This run uses the ASAP7 PDK with modified .lib files. The gates' delay, capacitance and power values were changed, so the results differ from those of the original ASAP7. The other PDK files (.lef, .gds, wire RC) are unchanged.

==> src/rtl/thirty_two_bit_adder_pipe.sv <==
// 32-bit two's-complement adder: four 8-bit CLA blocks under a second-level lookahead unit.
// ADDER_OUTPUT_REG_EN selects registered outputs (1-cycle latency); undefined gives a purely combinational adder.
module thirty_two_bit_adder_pipe (
  output logic        overflow,
  output logic [31:0] S,
  input  logic [31:0] A,
  input  logic [31:0] B,
  input  logic        Cin,
  input  logic        clock,
  input  logic        reset_n
);

  // Carries c0..c7 of one 8-bit block, each expanded as a full sum of products (no ripple).
  function automatic logic [7:0] f_carries(input logic [7:0] g, input logic [7:0] p, input logic cin);
    logic [7:0] c;
    logic       term;
    c    = '0;
    c[0] = cin;
    for (int k = 1; k < 8; k++) begin
      term = cin;
      for (int j = 0; j < k; j++) term = term & p[j];
      c[k] = term;
      for (int j = 0; j < k; j++) begin
        term = g[j];
        for (int m = j + 1; m < k; m++) term = term & p[m];
        c[k] = c[k] | term;
      end
    end
    return c;
  endfunction

  function automatic logic f_blk_gen(input logic [7:0] g, input logic [7:0] p);
    logic gen;
    logic term;
    gen = 1'b0;
    for (int j = 0; j < 8; j++) begin
      term = g[j];
      for (int m = j + 1; m < 8; m++) term = term & p[m];
      gen = gen | term;
    end
    return gen;
  endfunction

  logic [31:0] w_g;
  logic [31:0] w_p;
  logic [31:0] w_carry;
  logic [3:0]  w_blk_g;
  logic [3:0]  w_blk_p;
  logic [3:0]  w_blk_cin;
  logic        w_c32;
  logic [31:0] w_sum;
  logic        w_ovf;

  assign w_g = A & B;
  assign w_p = A | B;

  genvar gi;
  generate
    for (gi = 0; gi < 4; gi++) begin : g_cla8
      assign w_blk_g[gi]          = f_blk_gen(w_g[gi*8 +: 8], w_p[gi*8 +: 8]);
      assign w_blk_p[gi]          = &w_p[gi*8 +: 8];
      assign w_carry[gi*8 +: 8]   = f_carries(w_g[gi*8 +: 8], w_p[gi*8 +: 8], w_blk_cin[gi]);
    end
  endgenerate

  // Second level: every block carry-in comes straight from block G/P and Cin.
  assign w_blk_cin[0] = Cin;
  assign w_blk_cin[1] = w_blk_g[0] | (w_blk_p[0] & Cin);
  assign w_blk_cin[2] = w_blk_g[1] | (w_blk_p[1] & w_blk_g[0]) | (w_blk_p[1] & w_blk_p[0] & Cin);
  assign w_blk_cin[3] = w_blk_g[2] | (w_blk_p[2] & w_blk_g[1]) | (w_blk_p[2] & w_blk_p[1] & w_blk_g[0])
                      | (w_blk_p[2] & w_blk_p[1] & w_blk_p[0] & Cin);
  assign w_c32        = w_blk_g[3] | (w_blk_p[3] & w_blk_g[2]) | (w_blk_p[3] & w_blk_p[2] & w_blk_g[1])
                      | (w_blk_p[3] & w_blk_p[2] & w_blk_p[1] & w_blk_g[0])
                      | (w_blk_p[3] & w_blk_p[2] & w_blk_p[1] & w_blk_p[0] & Cin);

  assign w_sum = A ^ B ^ w_carry;
  assign w_ovf = w_carry[31] ^ w_c32;

`ifdef ADDER_OUTPUT_REG_EN
  logic [31:0] r_s;
  logic        r_ovf;

  always_ff @(posedge clock or negedge reset_n) begin
    if (!reset_n) begin
      r_s   <= 32'h0000_0000;
      r_ovf <= 1'b0;
    end else begin
      r_s   <= w_sum;
      r_ovf <= w_ovf;
    end
  end

  assign S        = r_s;
  assign overflow = r_ovf;
`else
  // clock and reset_n are kept as ports so both builds share one footprint.
  logic w_unused_clk_rst;
  assign w_unused_clk_rst = clock & reset_n;

  assign S        = w_sum;
  assign overflow = w_ovf;
`endif

endmodule

==> config.mk <==
export PLATFORM = asap7
export DESIGN_NAME = thirty_two_bit_adder_pipe
export DESIGN_NICKNAME = d
export VERILOG_FILES = /design/src/rtl/thirty_two_bit_adder_pipe.sv
export SDC_FILE = /design/constraint.sdc
export NUM_CORES = 1
export LEC_CHECK = 0
export BC_NLDM_LIB_FILES = /design/modified/asap7sc7p5t_AO_RVT_FF_nldm_211120.lib /design/modified/asap7sc7p5t_INVBUF_RVT_FF_nldm_220122.lib /design/modified/asap7sc7p5t_OA_RVT_FF_nldm_211120.lib /design/modified/asap7sc7p5t_SIMPLE_RVT_FF_nldm_211120.lib /design/modified/asap7sc7p5t_SEQ_RVT_FF_nldm_220123.lib
export BUFFER_PORTS_ARGS = -buffer_cell BUFx3_ASAP7_75t_R
export CORE_AREA = 2 2 8.7 8.9
export CORNER = BC
export DETAILED_ROUTE_END_ITERATION = 7
export DIE_AREA = 0 0 10.7 10.9
export PLACE_DENSITY = 0.86
export SYNTH_ARGS = -nofsm -noshare
export SYNTH_HDL_FRONTEND = slang
export SYNTH_SLANG_ARGS = --single-unit
==> constraint.sdc <==
# times in ps, capacitances in fF
create_clock -name vclk -period 510
set_input_delay 0 -clock vclk [all_inputs]
set_output_delay 0 -clock vclk [all_outputs]
set_load 1 [all_outputs]
==> asap7_excerpts/config.mk <==
# Some lines of asap7/config.mk
# A value set with ?= is a default, which the design's own settings replace.
export DONT_USE_CELLS          = *x1p*_ASAP7* *xp*_ASAP7*
export DONT_USE_CELLS          += SDF* ICG*
export IO_PLACER_H             ?= M4
export IO_PLACER_V             ?= M5
export PLACE_DENSITY ?= 0.60
export MIN_ROUTING_LAYER       ?= M2
export MIN_CLK_ROUTING_LAYER   ?= M4
export MAX_ROUTING_LAYER       ?= M7
==> asap7_excerpts/tech.lef <==
# Some lines of asap7/lef/asap7_tech_1x_201209.lef
LAYER M2
  TYPE ROUTING ;
  DIRECTION HORIZONTAL ;
  WIDTH 0.018 ;
  PITCH 0.045 0.036 ;
END M2
LAYER M3
  TYPE ROUTING ;
  DIRECTION VERTICAL ;
  PITCH 0.036 ;
  WIDTH 0.018 ;
END M3
LAYER M4
  TYPE ROUTING ;
  DIRECTION HORIZONTAL ;
  PITCH 0.048 ;
  WIDTH 0.024 ;
END M4
LAYER M5
  TYPE ROUTING ;
  DIRECTION VERTICAL ;
  PITCH 0.048 ;
  WIDTH 0.024 ;
END M5
LAYER M6
  TYPE ROUTING ;
  DIRECTION HORIZONTAL ;
  PITCH 0.064 ;
  WIDTH 0.032 ;
END M6
LAYER M7
  TYPE ROUTING ;
  DIRECTION VERTICAL ;
  PITCH 0.064 ;
  WIDTH 0.032 ;
  TYPE ROUTING ;
  DIRECTION VERTICAL ;
END M7
# Some lines of asap7/lef/asap7sc7p5t_28_R_1x_220121a.lef
SITE asap7sc7p5t
  CLASS CORE ;
  SIZE 0.054 BY 0.270 ;
END asap7sc7p5t
==> asap7_excerpts/setRC.tcl <==
# Some lines of asap7/setRC.tcl
# Resistance in kohm and capacitance in fF, per um of wire. Final timing uses extracted values instead.
set_layer_rc -layer M2 -resistance 4.62311E-02 -capacitance 1.84542E-01
set_layer_rc -layer M3 -resistance 3.63251E-02 -capacitance 1.53955E-01
set_layer_rc -layer M4 -resistance 2.03083E-02 -capacitance 1.89434E-01
set_layer_rc -layer M5 -resistance 1.93005E-02 -capacitance 1.71593E-01
set_layer_rc -layer M6 -resistance 1.18619E-02 -capacitance 1.76146E-01
set_layer_rc -layer M7 -resistance 1.25311E-02 -capacitance 1.47030E-01
set_wire_rc -signal -resistance 3.23151E-02 -capacitance 1.73323E-01
set_wire_rc -clock -resistance 5.13971E-02 -capacitance 1.44549E-01
==> asap7_excerpts/modified/cells.lib <==
/* Modified .lib (not the original ASAP7 values) */
/* An excerpt, not the whole library; the values are the modified ones that the flow read. It holds,
   for a selection of cell families, the type with the most instances after synthesis of run 1. Some
   cells of the worst setup path after layout of run 1 are included. Delay tables are given for some
   arcs of that path, cut to the rows and columns near its slews and loads. Where several tables fit
   an arc's edges, the slowest sets its delay; tables that set no delay on this path are left out.
   Further tables are examples, with their first few index points only. All files have the units and
   conditions of the first. Everything else is left out. */
/* /design/modified/asap7sc7p5t_AO_RVT_FF_nldm_211120.lib (modified) */
library (asap7sc7p5t_AO_RVT_FF_nldm_211120) {
  delay_model : table_lookup;
  capacitive_load_unit (1,ff);
  leakage_power_unit : "1pW";
  time_unit : "1ps";
  voltage_unit : "1V";
  nom_voltage : 0.77;
  lu_table_template (delay_template_7x7_x1) {
    variable_1 : input_net_transition;
    variable_2 : total_output_net_capacitance;
  }
  cell (AO21x1_ASAP7_75t_R) {
    area : 0.08748;
    leakage_power () {
      value : 43.468;
    }
    pin (Y) {
      direction : output;
      function : "(A1 * A2) + (B)";
    }
    pin (A1) {
      direction : input;
      capacitance : 0.527007;
      rise_capacitance : 0.527007;
      fall_capacitance : 0.519857;
    }
    pin (A2) {
      direction : input;
      capacitance : 0.539047;
      rise_capacitance : 0.539047;
      fall_capacitance : 0.538901;
    }
    pin (B) {
      direction : input;
      capacitance : 0.539294;
      rise_capacitance : 0.532795;
      fall_capacitance : 0.539294;
    }
  }
  cell (AO222x2_ASAP7_75t_R) {
    area : 0.17496;
    pin (Y) {
      direction : output;
      function : "(A1 * A2) + (B1 * B2) + (C1 * C2)";
      timing () {
        related_pin : "C1";
        timing_sense : positive_unate;
        timing_type : combinational;
        when : "(A1 * !A2 * B1 * !B2 * C2)";
        cell_rise (delay_template_7x7_x1) {
          index_1 ("10, 20");
          index_2 ("1.44, 2.88, 5.76");
          values ( \
            "19.6163, 22.6522, 27.3659", \
            "22.6121, 25.4714, 30.2591" \
          );
        }
      }
    }
    pin (A1) {
      direction : input;
      capacitance : 0.520208;
      rise_capacitance : 0.513624;
      fall_capacitance : 0.520208;
    }
    pin (A2) {
      direction : input;
      capacitance : 0.491194;
      rise_capacitance : 0.491194;
      fall_capacitance : 0.491071;
    }
    pin (B1) {
      direction : input;
      capacitance : 0.516947;
      rise_capacitance : 0.51093;
      fall_capacitance : 0.516947;
    }
    pin (B2) {
      direction : input;
      capacitance : 0.477497;
      rise_capacitance : 0.477497;
      fall_capacitance : 0.476739;
    }
    pin (C1) {
      direction : input;
      capacitance : 0.554509;
      rise_capacitance : 0.554509;
      fall_capacitance : 0.55442;
    }
    pin (C2) {
      direction : input;
      capacitance : 0.51795;
      rise_capacitance : 0.51795;
      fall_capacitance : 0.511852;
    }
  }
}
/* /design/modified/asap7sc7p5t_INVBUF_RVT_FF_nldm_220122.lib (modified) */
library (asap7sc7p5t_INVBUF_RVT_FF_nldm_211120) {
  lu_table_template (delay_template_7x7_x1) {
    variable_1 : input_net_transition;
    variable_2 : total_output_net_capacitance;
  }
  power_lut_template (power_template_7x7_x1) {
    variable_1 : input_transition_time;
    variable_2 : total_output_net_capacitance;
  }
  cell (BUFx3_ASAP7_75t_R) {
    area : 0.08748;
    pin (Y) {
      direction : output;
      function : "A";
      timing () {
        related_pin : "A";
        timing_sense : positive_unate;
        timing_type : combinational;
        cell_fall (delay_template_7x7_x1) {
          index_1 ("5, 10");
          index_2 ("1.44, 2.88, 5.76");
          values ( \
            "11.5665, 13.0964, 15.677", \
            "13.0997, 14.6308, 17.2049" \
          );
        }
      }
    }
    pin (A) {
      direction : input;
      capacitance : 0.603356;
      rise_capacitance : 0.603228;
      fall_capacitance : 0.603356;
    }
  }
  cell (INVx1_ASAP7_75t_R) {
    area : 0.04374;
    leakage_power () {
      value : 19.2436;
    }
    pin (Y) {
      direction : output;
      function : "!A";
      timing () {
        related_pin : "A";
        timing_sense : negative_unate;
        timing_type : combinational;
        cell_rise (delay_template_7x7_x1) {
          index_1 ("10, 20");
          index_2 ("0.72, 1.44, 2.88");
          values ( \
            "6.61307, 8.77241, 12.5882", \
            "8.68634, 11.5546, 16.0743" \
          );
        }
      }
      internal_power () {
        related_pin : "A";
        rise_power (power_template_7x7_x1) {
          index_1 ("5, 10");
          index_2 ("0.72, 1.44");
          values ( \
            "0.204509, 0.210626", \
            "0.196907, 0.200589" \
          );
        }
      }
    }
    pin (A) {
      direction : input;
      capacitance : 0.717902;
      rise_capacitance : 0.717862;
      fall_capacitance : 0.717902;
    }
  }
}
/* /design/modified/asap7sc7p5t_OA_RVT_FF_nldm_211120.lib (modified) */
library (asap7sc7p5t_OA_RVT_FF_nldm_211120) {
  lu_table_template (delay_template_7x7_x1) {
    variable_1 : input_net_transition;
    variable_2 : total_output_net_capacitance;
  }
  cell (OA22x2_ASAP7_75t_R) {
    area : 0.1458;
    leakage_power () {
      value : 65.5682;
    }
    pin (Y) {
      direction : output;
      function : "(A1 * B1) + (A1 * B2) + (A2 * B1) + (A2 * B2)";
    }
    pin (A1) {
      direction : input;
      capacitance : 0.59249;
      rise_capacitance : 0.585074;
      fall_capacitance : 0.59249;
    }
    pin (A2) {
      direction : input;
      capacitance : 0.630103;
      rise_capacitance : 0.629809;
      fall_capacitance : 0.630103;
    }
    pin (B1) {
      direction : input;
      capacitance : 0.546307;
      rise_capacitance : 0.546307;
      fall_capacitance : 0.545972;
    }
    pin (B2) {
      direction : input;
      capacitance : 0.59966;
      rise_capacitance : 0.59966;
      fall_capacitance : 0.593272;
    }
  }
  cell (OAI21x1_ASAP7_75t_R) {
    area : 0.11664;
    pin (Y) {
      direction : output;
      function : "(!A1 * !A2) + (!B)";
      timing () {
        related_pin : "B";
        timing_sense : negative_unate;
        timing_type : combinational;
        when : "(!A1 * A2)";
        cell_fall (delay_template_7x7_x1) {
          index_1 ("10, 20");
          index_2 ("1.44, 2.88, 5.76");
          values ( \
            "10.3976, 13.6504, 20.1619", \
            "13.0302, 16.9091, 23.5178" \
          );
        }
      }
    }
    pin (A1) {
      direction : input;
      capacitance : 1.20203;
      rise_capacitance : 1.20203;
      fall_capacitance : 1.18817;
    }
    pin (A2) {
      direction : input;
      capacitance : 1.04655;
      rise_capacitance : 1.04528;
      fall_capacitance : 1.04655;
    }
    pin (B) {
      direction : input;
      capacitance : 1.33752;
      rise_capacitance : 1.33692;
      fall_capacitance : 1.33752;
    }
  }
}
/* /design/modified/asap7sc7p5t_SIMPLE_RVT_FF_nldm_211120.lib (modified) */
library (asap7sc7p5t_SIMPLE_RVT_FF_nldm_250407) {
  lu_table_template (delay_template_7x7) {
    variable_1 : input_net_transition;
    variable_2 : total_output_net_capacitance;
  }
  power_lut_template (power_template_7x7) {
    variable_1 : input_transition_time;
    variable_2 : total_output_net_capacitance;
  }
  cell (AND2x2_ASAP7_75t_R) {
    area : 0.08748;
    cell_leakage_power : 56.6615;
    leakage_power () {
      value : 56.6615;
    }
    pin (Y) {
      direction : output;
      function : "(A * B)";
      timing () {
        related_pin : "A";
        timing_sense : positive_unate;
        timing_type : combinational;
        cell_rise (delay_template_7x7) {
          index_1 ("5, 10, 20");
          index_2 ("1.44, 2.88");
          values ( \
            "18.1782, 21.2908", \
            "19.3915, 22.5012", \
            "21.5569, 24.6831" \
          );
        }
      }
    }
    pin (A) {
      direction : input;
      capacitance : 0.429801;
      rise_capacitance : 0.429801;
      fall_capacitance : 0.421219;
    }
    pin (B) {
      direction : input;
      capacitance : 0.438528;
      rise_capacitance : 0.437866;
      fall_capacitance : 0.438528;
    }
  }
  cell (FAx1_ASAP7_75t_R) {
    area : 0.20412;
    pin (CON) {
      direction : output;
      function : "(!A * !B) + (!A * !CI) + (!B * !CI)";
      timing () {
        related_pin : "CI";
        timing_sense : negative_unate;
        timing_type : combinational;
        when : "(A * !B)";
        cell_fall (delay_template_7x7) {
          index_1 ("10, 20");
          index_2 ("0.72, 1.44, 2.88, 5.76");
          values ( \
            "16.7921, 20.9284, 28.998, 44.9028", \
            "20.716, 24.983, 33.0746, 49.0325" \
          );
        }
      }
    }
    pin (SN) {
      direction : output;
      function : "(A * B * !CI) + (A * !B * CI) + (!A * B * CI) + (!A * !B * !CI)";
    }
    pin (A) {
      direction : input;
      capacitance : 2.16588;
      rise_capacitance : 2.16588;
      fall_capacitance : 2.16388;
    }
    pin (B) {
      direction : input;
      capacitance : 2.3765;
      rise_capacitance : 2.37303;
      fall_capacitance : 2.3765;
    }
    pin (CI) {
      direction : input;
      capacitance : 1.75037;
      rise_capacitance : 1.74798;
      fall_capacitance : 1.75037;
    }
  }
  cell (MAJx2_ASAP7_75t_R) {
    area : 0.13122;
    cell_leakage_power : 120.469;
    leakage_power () {
      value : 120.469;
    }
    pin (Y) {
      direction : output;
      function : "(A * B) + (A * C) + (B * C)";
      internal_power () {
        related_pin : "C";
        rise_power (power_template_7x7) {
          index_1 ("5, 10");
          index_2 ("1.44, 2.88");
          values ( \
            "0.709307, 0.727436", \
            "0.699868, 0.718324" \
          );
        }
      }
    }
    pin (A) {
      direction : input;
      capacitance : 0.699694;
      rise_capacitance : 0.699694;
      fall_capacitance : 0.69937;
    }
    pin (B) {
      direction : input;
      capacitance : 1.32574;
      rise_capacitance : 1.31403;
      fall_capacitance : 1.32574;
    }
    pin (C) {
      direction : input;
      capacitance : 1.14168;
      rise_capacitance : 1.13898;
      fall_capacitance : 1.14168;
    }
  }
  cell (NAND2x1_ASAP7_75t_R) {
    area : 0.08748;
    cell_leakage_power : 37.9719;
    leakage_power () {
      value : 37.9719;
    }
    pin (Y) {
      direction : output;
      function : "(!A) + (!B)";
      timing () {
        related_pin : "A";
        timing_sense : negative_unate;
        timing_type : combinational;
        cell_fall (delay_template_7x7) {
          index_1 ("10, 20");
          index_2 ("0.72, 1.44, 2.88, 5.76");
          values ( \
            "8.09313, 10.1581, 13.8458, 21.0874", \
            "9.46286, 11.8448, 16.054, 23.5766" \
          );
        }
      }
    }
    pin (A) {
      direction : input;
      capacitance : 1.03582;
      rise_capacitance : 1.03582;
      fall_capacitance : 1.0035;
    }
    pin (B) {
      direction : input;
      capacitance : 1.03733;
      rise_capacitance : 1.03578;
      fall_capacitance : 1.03733;
    }
  }
  cell (OR2x2_ASAP7_75t_R) {
    area : 0.08748;
    cell_leakage_power : 54.4675;
    leakage_power () {
      value : 54.4675;
    }
    pin (Y) {
      direction : output;
      function : "(A) + (B)";
      timing () {
        related_pin : "A";
        timing_sense : positive_unate;
        timing_type : combinational;
        cell_rise (delay_template_7x7) {
          index_1 ("5, 10");
          index_2 ("1.44, 2.88, 5.76");
          values ( \
            "17.9975, 20.9651, 26.1968", \
            "19.9639, 22.9239, 28.1653" \
          );
        }
      }
    }
    pin (A) {
      direction : input;
      capacitance : 0.660237;
      rise_capacitance : 0.645738;
      fall_capacitance : 0.660237;
    }
    pin (B) {
      direction : input;
      capacitance : 0.657848;
      rise_capacitance : 0.657848;
      fall_capacitance : 0.657192;
    }
  }
  cell (XNOR2x2_ASAP7_75t_R) {
    area : 0.16038;
    cell_leakage_power : 69.4643;
    leakage_power () {
      value : 69.4643;
    }
    pin (Y) {
      direction : output;
      function : "(A * B) + (!A * !B)";
      internal_power () {
        related_pin : "B";
        rise_power (power_template_7x7) {
          index_1 ("5, 10");
          index_2 ("1.44, 2.88");
          values ( \
            "1.70408, 1.73097", \
            "1.6878, 1.71308" \
          );
        }
      }
    }
    pin (A) {
      direction : input;
      capacitance : 1.19046;
      rise_capacitance : 1.18341;
      fall_capacitance : 1.19046;
    }
    pin (B) {
      direction : input;
      capacitance : 1.11577;
      rise_capacitance : 1.11577;
      fall_capacitance : 1.01004;
    }
  }
  cell (XOR2x2_ASAP7_75t_R) {
    area : 0.16038;
    pin (Y) {
      direction : output;
      function : "(A * !B) + (!A * B)";
      timing () {
        related_pin : "B";
        timing_sense : non_unate;
        timing_type : combinational;
        cell_rise (delay_template_7x7) {
          index_1 ("20, 40, 80, 160");
          index_2 ("1.44, 2.88, 5.76");
          values ( \
            "33.4557, 36.5513, 41.8276", \
            "38.6817, 41.7635, 47.0329", \
            "46.2998, 49.3857, 54.6652", \
            "57.5637, 60.6555, 65.9462" \
          );
        }
      }
    }
    pin (A) {
      direction : input;
      capacitance : 1.09541;
      rise_capacitance : 1.01059;
      fall_capacitance : 1.09541;
    }
    pin (B) {
      direction : input;
      capacitance : 1.18991;
      rise_capacitance : 1.18991;
      fall_capacitance : 1.18272;
    }
  }
}
# results with the modified .lib
== The excerpt's cells in the synthesized netlist of run 1 ==
{| class="wikitable"
|+ Instances and area
! library cell !! number !! total area (µm²)
|-
| INVx1 || 34 || 1.487
|-
| XNOR2x2 || 20 || 3.208
|-
| MAJx2 || 20 || 2.624
|-
| FAx1 || 17 || 3.470
|-
| AO21x1 || 11 || 0.962
|-
| XOR2x2 || 10 || 1.604
|-
| OA22x2 || 7 || 1.021
|-
| AND2x2 || 7 || 0.612
|-
| NAND2x1 || 7 || 0.612
|-
| OR2x2 || 4 || 0.350
|-
| OAI21x1 || 3 || 0.350
|-
| AO222x2 || 1 || 0.175
|-
| other types (16) || 28 || 3.718
|-
| total || 169 || 20.193
|}

== Cell delays on the worst setup path of the routed design of run 1 ==
Extracted parasitics: loads include the wires, and delays are computed at the effective capacitance, not at the whole load.

* Path kind: input -> output
* Arrival at the input port: 0.0 ps

{| class="wikitable"
|+ Arc by arc
! library cell !! pins !! edge in and out !! wire delay to the input (ps) !! input transition (ps) !! load (fF) !! cell delay (ps) !! arrival at the output (ps)
|-
| BUFx3 || A to Y || fall to fall || 0.1 || 0.2 || 2.26 || 10.9 || 10.9
|-
| MAJx2 || B to Y || fall to fall || 0.2 || 6.9 || 2.06 || 30.0 || 41.1
|-
| OA21x2 || A2 to Y || fall to fall || 0.2 || 14.2 || 1.94 || 22.6 || 63.9
|-
| OAI21x1 || A1 to Y || fall to rise || 0.1 || 10.5 || 1.77 || 13.3 || 77.2
|-
| AO222x2 || C1 to Y || rise to rise || 0.1 || 18.3 || 1.63 || 22.5 || 99.8
|-
| NAND2x1 || A to Y || rise to fall || 0.1 || 10.7 || 1.76 || 11.1 || 111.0
|-
| NAND2x1 || A to Y || fall to rise || 0.1 || 15.3 || 1.47 || 16.4 || 127.4
|-
| OAI21x1 || B to Y || rise to fall || 0.1 || 18.9 || 1.97 || 14.1 || 141.7
|-
| INVx1 || A to Y || fall to rise || 0.2 || 17.5 || 1.90 || 12.2 || 154.1
|-
| FAx1 || CI to CON || rise to fall || 0.1 || 15.9 || 1.85 || 25.6 || 179.8
|-
| FAx1 || CI to CON || fall to rise || 0.2 || 37.2 || 0.75 || 30.4 || 210.3
|-
| INVx1 || A to Y || rise to fall || 0.0 || 42.6 || 3.24 || 20.0 || 230.3
|-
| MAJx2 || C to Y || fall to fall || 0.4 || 26.0 || 1.20 || 32.4 || 263.1
|-
| MAJx2 || C to Y || fall to fall || 0.1 || 10.9 || 2.48 || 30.8 || 294.1
|-
| AO21x1 || A2 to Y || fall to fall || 0.1 || 15.6 || 1.87 || 19.8 || 313.9
|-
| FAx1 || CI to CON || fall to rise || 0.2 || 13.1 || 1.22 || 25.0 || 339.1
|-
| XOR2x2 || B to Y || rise to rise || 0.1 || 40.1 || 1.30 || 38.4 || 377.6
|-
| XNOR2x2 || B to Y || rise to fall || 0.1 || 10.6 || 0.62 || 28.8 || 406.5
|-
| BUFx3 || A to Y || fall to fall || 0.0 || 7.6 || 1.21 || 12.1 || 418.6
|}

* Data arrival time: 418.7 ps
* Data required time: 510.0 ps
* Setup slack: 91.3 ps

# results with the modified .lib
==> flow_metrics.py, run 1 <==
metrics = {
    "run_status": {
        "outcome": "complete, no violations",
    },
    "die": {
        "ios": 100,
        "core_sq_um": 43.04,
        "fp.dieH_microns": 10.90,
        "die_x_microns": 10.70,
        "dieArea_sq_um": 116.6,
        "initial_core_util_pct": 46.92,
        "placementRows": 24,
    },
    "drt": {
        "drc_errors": 0,
        "wirelength_microns": 560,
        "drt_pass1_iterations": 3,
        "ant_nets": 0,
        "vias": 1891,
        "drt-vias-per-instance": 6.003,
        "drtIter0Drc": 28,
        "avgRoutedWirePerCell_microns": 1.778,
    },
    "sta": {
        "slew_headroom_pct": 79.04,
        "drv_slew": 0,
        "hold_viol_final": 0,
        "rsz0062_at_grt": "false",
        "max_freq_mhz": 2388,
        "final.setup.worst_slack_ps": 91.30,
        "worst_pin_slew_ps": 67.09,
        "finalCritPeriodShare_pct": 82.10,
        "finalSetupViolCount": 0,
        "finalSetupTns_ps": 0,
        "post-route-min-period_ps": 418.7,
    },
    "clock_network": {
        "holdBufCountCts": 0,
        "cts_post_setup_buffers_inserted": 0,
        "ctsResizeCount": 0,
    },
    "setup_path": {
        "cp_data_arrival_time_ps": 419,
        "worstSetupPathType": "in -> out",
        "cp_slowest_cell": "XOR2x2",
        "endpoint_kind": "primary output",
        "path_cells": "BUFx3 -> MAJx2 -> OA21x2 -> OAI21x1 -> AO222x2 -> NAND2x1 -> NAND2x1 -> OAI21x1 -> INVx1 -> FAx1 -> FAx1 -> INVx1 -> MAJx2 -> MAJx2 -> AO21x1 -> FAx1 -> XOR2x2 -> XNOR2x2 -> BUFx3",
        "cp-start-kind": "input port",
        "required_ps": 510,
        "critPathMaxFanout": 2,
        "cpPeakStageDelay_ps": 38,
    },
    "global_routing": {
        "grt_max_degree": 6,
        "grt.total_usage_pct": 5.608,
        "grt_pass1_vias": 1972,
        "grt.overflow.total": 0,
        "grt_pass1_wl_microns": 884,
    },
    "yosys": {
        "syn-num-nets": 253,
        "yosys.area.top_type_share_pct": 17.18,
        "synth.yosys.seq_area_share_pct": 0,
        "synth_cells": 169,
        "syn-mean-instance-area_sq_um": 0.1195,
        "ys.warnings.count": 1,
        "yosys.area.top_type": "FAx1",
        "synthTopCellsByArea": "FAx1 17%, XNOR2x2 16%, MAJx2 13%",
        "synthDistinctLibCells": 28,
        "syn_area_sq_um": 20.19,
    },
    "placement": {
        "place_hpwl_microns": 533,
        "gp_congestion": 0.5568,
        "placed_cell_area_sq_um": 30.17,
        "portBuffers": 98,
        "dpl_worst_slack_ps": 88.11,
    },
    "layout": {
        "num-nets-final": 353,
        "drive_gt1_share_pct": 68.16,
        "num_antenna_cells": 0,
        "nClkBuffers": 0,
        "final_common_cell": "BUFx3",
        "register_area_sq_um": 0,
        "syn_to_final_growth_pct": 49.39,
        "seq_cells": 0,
        "fill_cells": 251,
        "fin_area_sq_um": 30.17,
        "final_cell_mix": "98 x BUFx3, 34 x INVx1, 20 x MAJx2, 20 x XNOR2x2, 17 x FAx1",
        "utilization_pct": 70.09,
    },
    "worst_hold_path": {
        "min_to": "S[13]",
        "min-delay-start": "A[13]",
        "hp-class": "in -> out",
        "whs_path_depth": 3,
    },
    "power_and_ir_drop": {
        "ir_drop_uv": 749.8,
        "power.density_nw_per_um2": 5546,
        "p_leak_nw": 12.70,
    },
    "flow_run": {
        "cap_violations": 0,
    },
}
[metrics by stage]
stage	power (mW)	hold WS, ps	cells
after floorplan	0.09443	17.46	169
after global placement	0.1680	40.00	315
after detailed placement	0.1687	40.10	315
after CTS	0.1691	40.17	315
after global routing	0.1739	40.71	315
final	0.1673	39.77	315
[logic make-up (layout without fill, tap and decap cells)]
| kind of cell | Yosys count | after routing | share of synthesized area, % |
|---|---|---|---|
| compound gates | 42 | 42 | 26.06 |
| xor+xnor | 31 | 31 | 24.69 |
| fa+ha+maj | 37 | 37 | 30.18 |
| buf+inv | 34 | 132 | 7.365 |
| simple gates | 25 | 25 | 11.70 |
[area by class of cell]
cell class	instances	area [sq um]	area share (%)
Inverter	34	1.487	4.930
Multi-Input combinational cell	135	18.71	62.01
Tap cell	48	1.400	4.640
Timing Repair Buffer	98	8.573	28.42
[critical path: cells and delay by family]
family / cells / cell delay, ps
buf+inv: 4 / 55
fa+ha+maj: 6 / 174
simple gates: 2 / 27
compound gates: 5 / 92
xor+xnor: 2 / 67
[Yosys cell counts, drive strengths merged (2+ instances only)]
library cell and n:
XNOR2 21, INV 34, FA 17, AND2 8, NAND2 7, OR2 5, OA222 4, OA22 7
AO22 3, OA21 4, AO21 11, OA211 4, XOR2 10, AND3 2, MAJ 20, OAI21 3
[report_power, final]
| group | switching (mW) | internal, mW |
|---|---|---|
| clock | 0 | 0 |
| combinational | 0.0540 | 0.113 |
| sequential | 0 | 0 |
[metal layers]
layer  GRT usage [%]  wire [microns]  vias up
M7                 0               0        -
M6                 0               0        0
M5             2.570              45        0
M4             4.362              95       39
M3             10.11             228      139
M2             10.65             191      974
M1                 -               -      739
[how the worst max path moves through the flow]
stage / startpoint / endpoint / slack [ps] / depth (start not counted)
after CTS: B[0] / S[23] / 88 / 19
after detailed placement: B[0] / S[23] / 88 / 19
after global placement: B[0] / S[23] / 92 / 19
final: B[0] / S[23] / 91 / 19
after global routing: B[0] / S[23] / 73 / 19
after floorplan: B[0] / S[23] / 128 / 17
Power figures use the tool's default switching activity.
==> run 2, diff against run 1 <==
- CORE_AREA: 2 2 8.7 8.9 -> 2 2 9.1 9.3
- DIE_AREA: 0 0 10.7 10.9 -> 0 0 11.1 11.3
- PLACE_DENSITY: 0.86 -> 0.82
- clock period: 510 -> 350 ps (I/O delays scaled with it)
# results with the modified .lib
==> flow_metrics.py, run 2 (synthesized netlist as in run 1, its figures left out) <==
metrics = {
    "setup_path": {
        "cp_slowest_cell": "XOR2x2",
        "required_ps": 350,
        "critPathMaxFanout": 2,
        "cp-startpoint": "B[0]",
        "endpoint_kind": "primary output",
        "cp-start-kind": "input port",
        "path_cells": "BUFx12f -> MAJx2 -> OA21x2 -> OAI21x1 -> AO222x2 -> NAND2x2 -> NAND2x1 -> OAI21x1 -> INVx1 -> FAx1 -> FAx1 -> INVx1 -> MAJx2 -> MAJx2 -> AO21x1 -> FAx1 -> XOR2x2 -> XNOR2x2 -> BUFx3",
        "cpPeakStageDelay_ps": 36,
        "cp_data_arrival_time_ps": 387,
        "worstSetupPathType": "in -> out",
    },
    "sta": {
        "drv_slew": 0,
        "max_freq_mhz": 2586,
        "slew_headroom_pct": 79.03,
        "finalCritPeriodShare_pct": 110.5,
        "worst_pin_slew_ps": 67.11,
        "hold_viol_final": 0,
        "post-route-min-period_ps": 386.8,
        "finalSetupTns_ps": -94.35,
        "finalSetupViolCount": 5,
        "final.setup.worst_slack_ps": -36.77,
        "rsz0062_at_grt": "true",
    },
    "layout": {
        "num-nets-final": 394,
        "fin_area_sq_um": 34.41,
        "register_area_sq_um": 0,
        "seq_cells": 0,
        "nClkBuffers": 0,
        "final_common_cell": "BUFx3",
        "fill_cells": 270,
        "num_antenna_cells": 0,
        "drive_gt1_share_pct": 73.05,
        "syn_to_final_growth_pct": 70.40,
        "final_cell_mix": "132 x BUFx3, 33 x INVx1, 20 x MAJx2, 20 x XNOR2x2, 17 x FAx1",
        "multi_input_area_sq_um": 18.76,
    },
    "die": {
        "fp.dieH_microns": 11.30,
        "ios": 100,
        "core_sq_um": 49.28,
        "placementRows": 26,
        "die_x_microns": 11.10,
        "dieArea_sq_um": 125.4,
        "initial_core_util_pct": 40.98,
    },
    "power_and_ir_drop": {
        "p_leak_nw": 14.26,
        "power.density_nw_per_um2": 7894,
        "ir_drop_uv": 1137,
    },
    "global_routing": {
        "grt_pass1_vias": 2112,
        "grt_max_degree": 6,
        "grt_pass1_wl_microns": 995,
        "grt.total_usage_pct": 5.979,
        "grt.overflow.total": 0,
    },
    "drt": {
        "dr_wl_m3_microns": 286,
        "wirelength_microns": 637,
        "vias": 2109,
        "wl_m4_microns": 99,
        "drt_pass1_iterations": 2,
        "drtIter0Drc": 23,
        "drc_errors": 0,
        "avgRoutedWirePerCell_microns": 1.769,
        "drt-vias-per-instance": 5.858,
        "ant_nets": 0,
        "wl_m2_microns": 192,
        "top_layer_used": "M5",
    },
    "worst_hold_path": {
        "min-delay-start": "A[13]",
        "hp-class": "in -> out",
    },
    "run_status": {
        "violations": "setup timing",
        "outcome": "finished, violations left",
    },
    "placement": {
        "place_hpwl_microns": 591.3,
        "gp_congestion": 0.5427,
        "placed_cell_area_sq_um": 33.46,
        "portBuffers": 98,
    },
    "flow_run": {
        "cap_violations": 0,
    },
}
## run 2: final cells by class
cell class | instances | share of cell area (%)
tap | 52 | 4.407
inverter | 34 | 4.364
multi-input combinational | 135 | 54.53
timing repair buffer | 139 | 36.69
## run 2: metrics by stage
step           util (%)  setup slack, ps  instances  hold slack (ps)  power (mW)
6_report          69.82           -36.77        360            39.96      0.2716
3_5_place_dp      67.90           -43.30        354            39.91      0.2659
2_1_floorplan         -           -24.15        169            17.46      0.1381
4_1_cts           69.29           -38.30        357            39.99      0.2716
3_3_place_gp      67.90           -38.26        354            39.82      0.2645
5_1_grt           69.82           -53.93        360            40.74      0.2816
## run 2: final timing paths
kind / slack [ps] / depth (start not counted) / endpoint
setup / recovery: -37 / 19 / S[23]
hold / removal: 40 / 3 / S[13]
## run 2: what timing repair did
| action | in CTS | in global routing |
|---|---|---|
| resized for setup | 12 | 0 |
| setup buffers | 4 | 3 |
| setup endpoints to repair | 5 | 7 |
| pin swaps | 18 | 10 |
| endpoints found under the hold margin | 0 | 0 |
| hold buffers | 0 | 0 |
## run 2: critical path: cells and delay by family
kind	cells	cell delay, ps
adders and majority gates	6	164
buffers and inverters	4	46
AOI/OAI and AO/OA	5	88
and+or+nand+nor	2	22
xor gates and xnor gates	2	65
## run 2: report_power, final
| group | leakage [nW] | total (mW) | internal [mW] | switching [mW] |
|---|---|---|---|---|
| sequential | 0 | 0 | 0 | 0 |
| combinational | 14.3 | 0.272 | 0.188 | 0.0836 |
| clock | 0 | 0 | 0 | 0 |
## run 2: layer usage
metal / GRT usage [%] / vias up
M1: - / 821
M2: 10.09 / 1097
M3: 12.18 / 147
M4: 4.362 / 44
M5: 2.653 / 0
M6: 0 / 0
M7: 0 / -
==> run 3, diff against run 2 <==
- MAX_ROUTING_LAYER: default -> M5
- RECOVER_POWER: default -> 25
- SLEW_MARGIN: default -> 5
# results with the modified .lib
==> flow_metrics.py, run 3 (synthesized netlist as in run 1, its figures left out) <==
metrics = {
    "run_status": {
        "outcome": "finished, violations left",
        "violations": "setup timing",
    },
    "setup_path": {
        "path_cells": "BUFx6f -> MAJx2 -> OA21x2 -> OAI21x1 -> AO222x2 -> NAND2x2 -> NAND2x1 -> OAI21x1 -> INVx1 -> FAx1 -> FAx1 -> INVx1 -> MAJx2 -> MAJx2 -> AO21x1 -> FAx1 -> XOR2x2 -> XNOR2x2 -> BUFx3",
        "cp_slowest_cell": "XOR2x2",
        "endpoint_kind": "primary output",
        "cpPeakStageDelay_ps": 36,
        "cp_data_arrival_time_ps": 387,
        "cp-start-kind": "input port",
        "critPathMaxFanout": 2,
        "worstSetupPathType": "in -> out",
        "required_ps": 350,
    },
    "power_and_ir_drop": {
        "p_sw_share_pct": 30.95,
        "pwr-share-seq_pct": 0,
        "ir_drop_uv": 1044,
        "p_int_mw": 0.1854,
        "p_clk_share_pct": 0,
        "p_comb_share_pct": 100.0,
        "p_sw_mw": 0.08310,
        "power_mw": 0.2685,
        "power.density_nw_per_um2": 7863,
        "p_leak_nw": 14.13,
    },
    "drt": {
        "wl_m4_microns": 89,
        "dr_wl_m3_microns": 257,
        "vias": 2064,
        "drt_pass1_iterations": 3,
        "avgRoutedWirePerCell_microns": 1.738,
        "drt-vias-per-instance": 5.749,
        "wirelength_microns": 624,
        "drc_errors": 0,
        "ant_nets": 0,
        "top_layer_used": "M5",
        "wl_m2_microns": 196,
        "drtIter0Drc": 33,
    },
    "layout": {
        "drive_gt1_share_pct": 72.96,
        "num-nets-final": 393,
        "fill_cells": 271,
        "multi_input_area_sq_um": 18.76,
        "seq_cells": 0,
        "nClkBuffers": 0,
        "register_area_sq_um": 0,
        "fin_area_sq_um": 34.15,
        "final_common_cell": "BUFx3",
        "syn_to_final_growth_pct": 69.10,
        "final_cells": 359,
        "final_cell_mix": "127 x BUFx3, 33 x INVx1, 20 x MAJx2, 20 x XNOR2x2, 17 x FAx1",
        "num_antenna_cells": 0,
    },
    "global_routing": {
        "grt_max_degree": 6,
        "grt.overflow.total": 0,
        "grt.total_usage_pct": 7.638,
        "grt_pass1_wl_microns": 972,
        "grt_pass1_vias": 2155,
    },
    "sta": {
        "finalSetupViolCount": 5,
        "final.setup.worst_slack_ps": -36.79,
        "slew_headroom_pct": 79.18,
        "finalHoldWorstSlack_ps": 39.79,
        "drv_slew": 0,
        "hold_viol_final": 0,
        "worst_pin_slew_ps": 66.62,
        "max_freq_mhz": 2585,
        "finalCritPeriodShare_pct": 110.5,
        "post-route-min-period_ps": 386.8,
        "rsz0062_at_grt": "true",
    },
    "die": {
        "placementRows": 26,
        "dieArea_sq_um": 125.4,
        "fp.dieH_microns": 11.30,
        "ios": 100,
        "core_sq_um": 49.28,
        "initial_core_util_pct": 40.98,
        "die_x_microns": 11.10,
    },
    "placement": {
        "place_hpwl_microns": 589.9,
        "placed_cell_area_sq_um": 33.46,
        "dp_cells": 354,
        "gp_congestion": 0.6148,
        "portBuffers": 98,
        "dpl_worst_slack_ps": -42.35,
    },
    "worst_hold_path": {
        "min-delay-start": "A[21]",
        "hp-class": "in -> out",
        "min_to": "S[21]",
        "whs_path_depth": 3,
    },
    "flow_run": {
        "cap_violations": 0,
    },
    "clock_network": {
        "holdBufCountCts": 0,
    },
}
run 3: power by group through the flow:
stage / Combinational, mW / Sequential (mW) / Clock [mW]
6_report: 0.268 / 0 / 0
5_1_grt: 0.279 / 0 / 0
4_1_cts: 0.271 / 0 / 0
3_5_place_dp: 0.266 / 0 / 0
3_3_place_gp: 0.265 / 0 / 0
2_1_floorplan: 0.138 / 0 / 0
run 3: worst max path at each step:
stage	start	end	slack, ps	cells after the start
after floorplan	B[0]	S[23]	-24	17
after global placement	B[0]	S[23]	-38	19
after detailed placement	B[0]	S[23]	-42	19
after CTS	B[0]	S[23]	-38	19
after global routing	B[0]	S[23]	-51	19
final	B[0]	S[23]	-37	19
run 3: critical path, delay by kind of cell:
family / cells / cell delay (ps)
xor+xnor: 2 / 65
compound gates: 5 / 88
buf+inv: 4 / 46
fa+ha+maj: 6 / 164
simple gates: 2 / 22
run 3: layer usage:
layer  track usage [%]  vias to the layer above
M4               3.624                       44
M1                   -                      819
M5               3.962                        0
M2               10.43                     1053
M7                   -                        -
M3               10.99                      148
M6                   -                        0
run 3: metrics by stage:
stage	util [%]	TNS, ps
after detailed placement	67.90	-137.4
after CTS	69.05	-109.2
after global routing	69.29	-181.8
after floorplan	-	-27.03
after global placement	67.90	-121.0
final	69.29	-102.3
run 3: timing repair:
item	4_1_cts	5_1_grt
pin swaps	15	14
gates resized for setup	11	0
setup endpoints to repair	5	8
setup buffers	3	4
run 3: layout make-up:
type	count	area share [%]
Inverter	34	4.398
Multi-Input combinational cell	135	54.95
Tap cell	52	4.441
Timing Repair Buffer	138	36.21
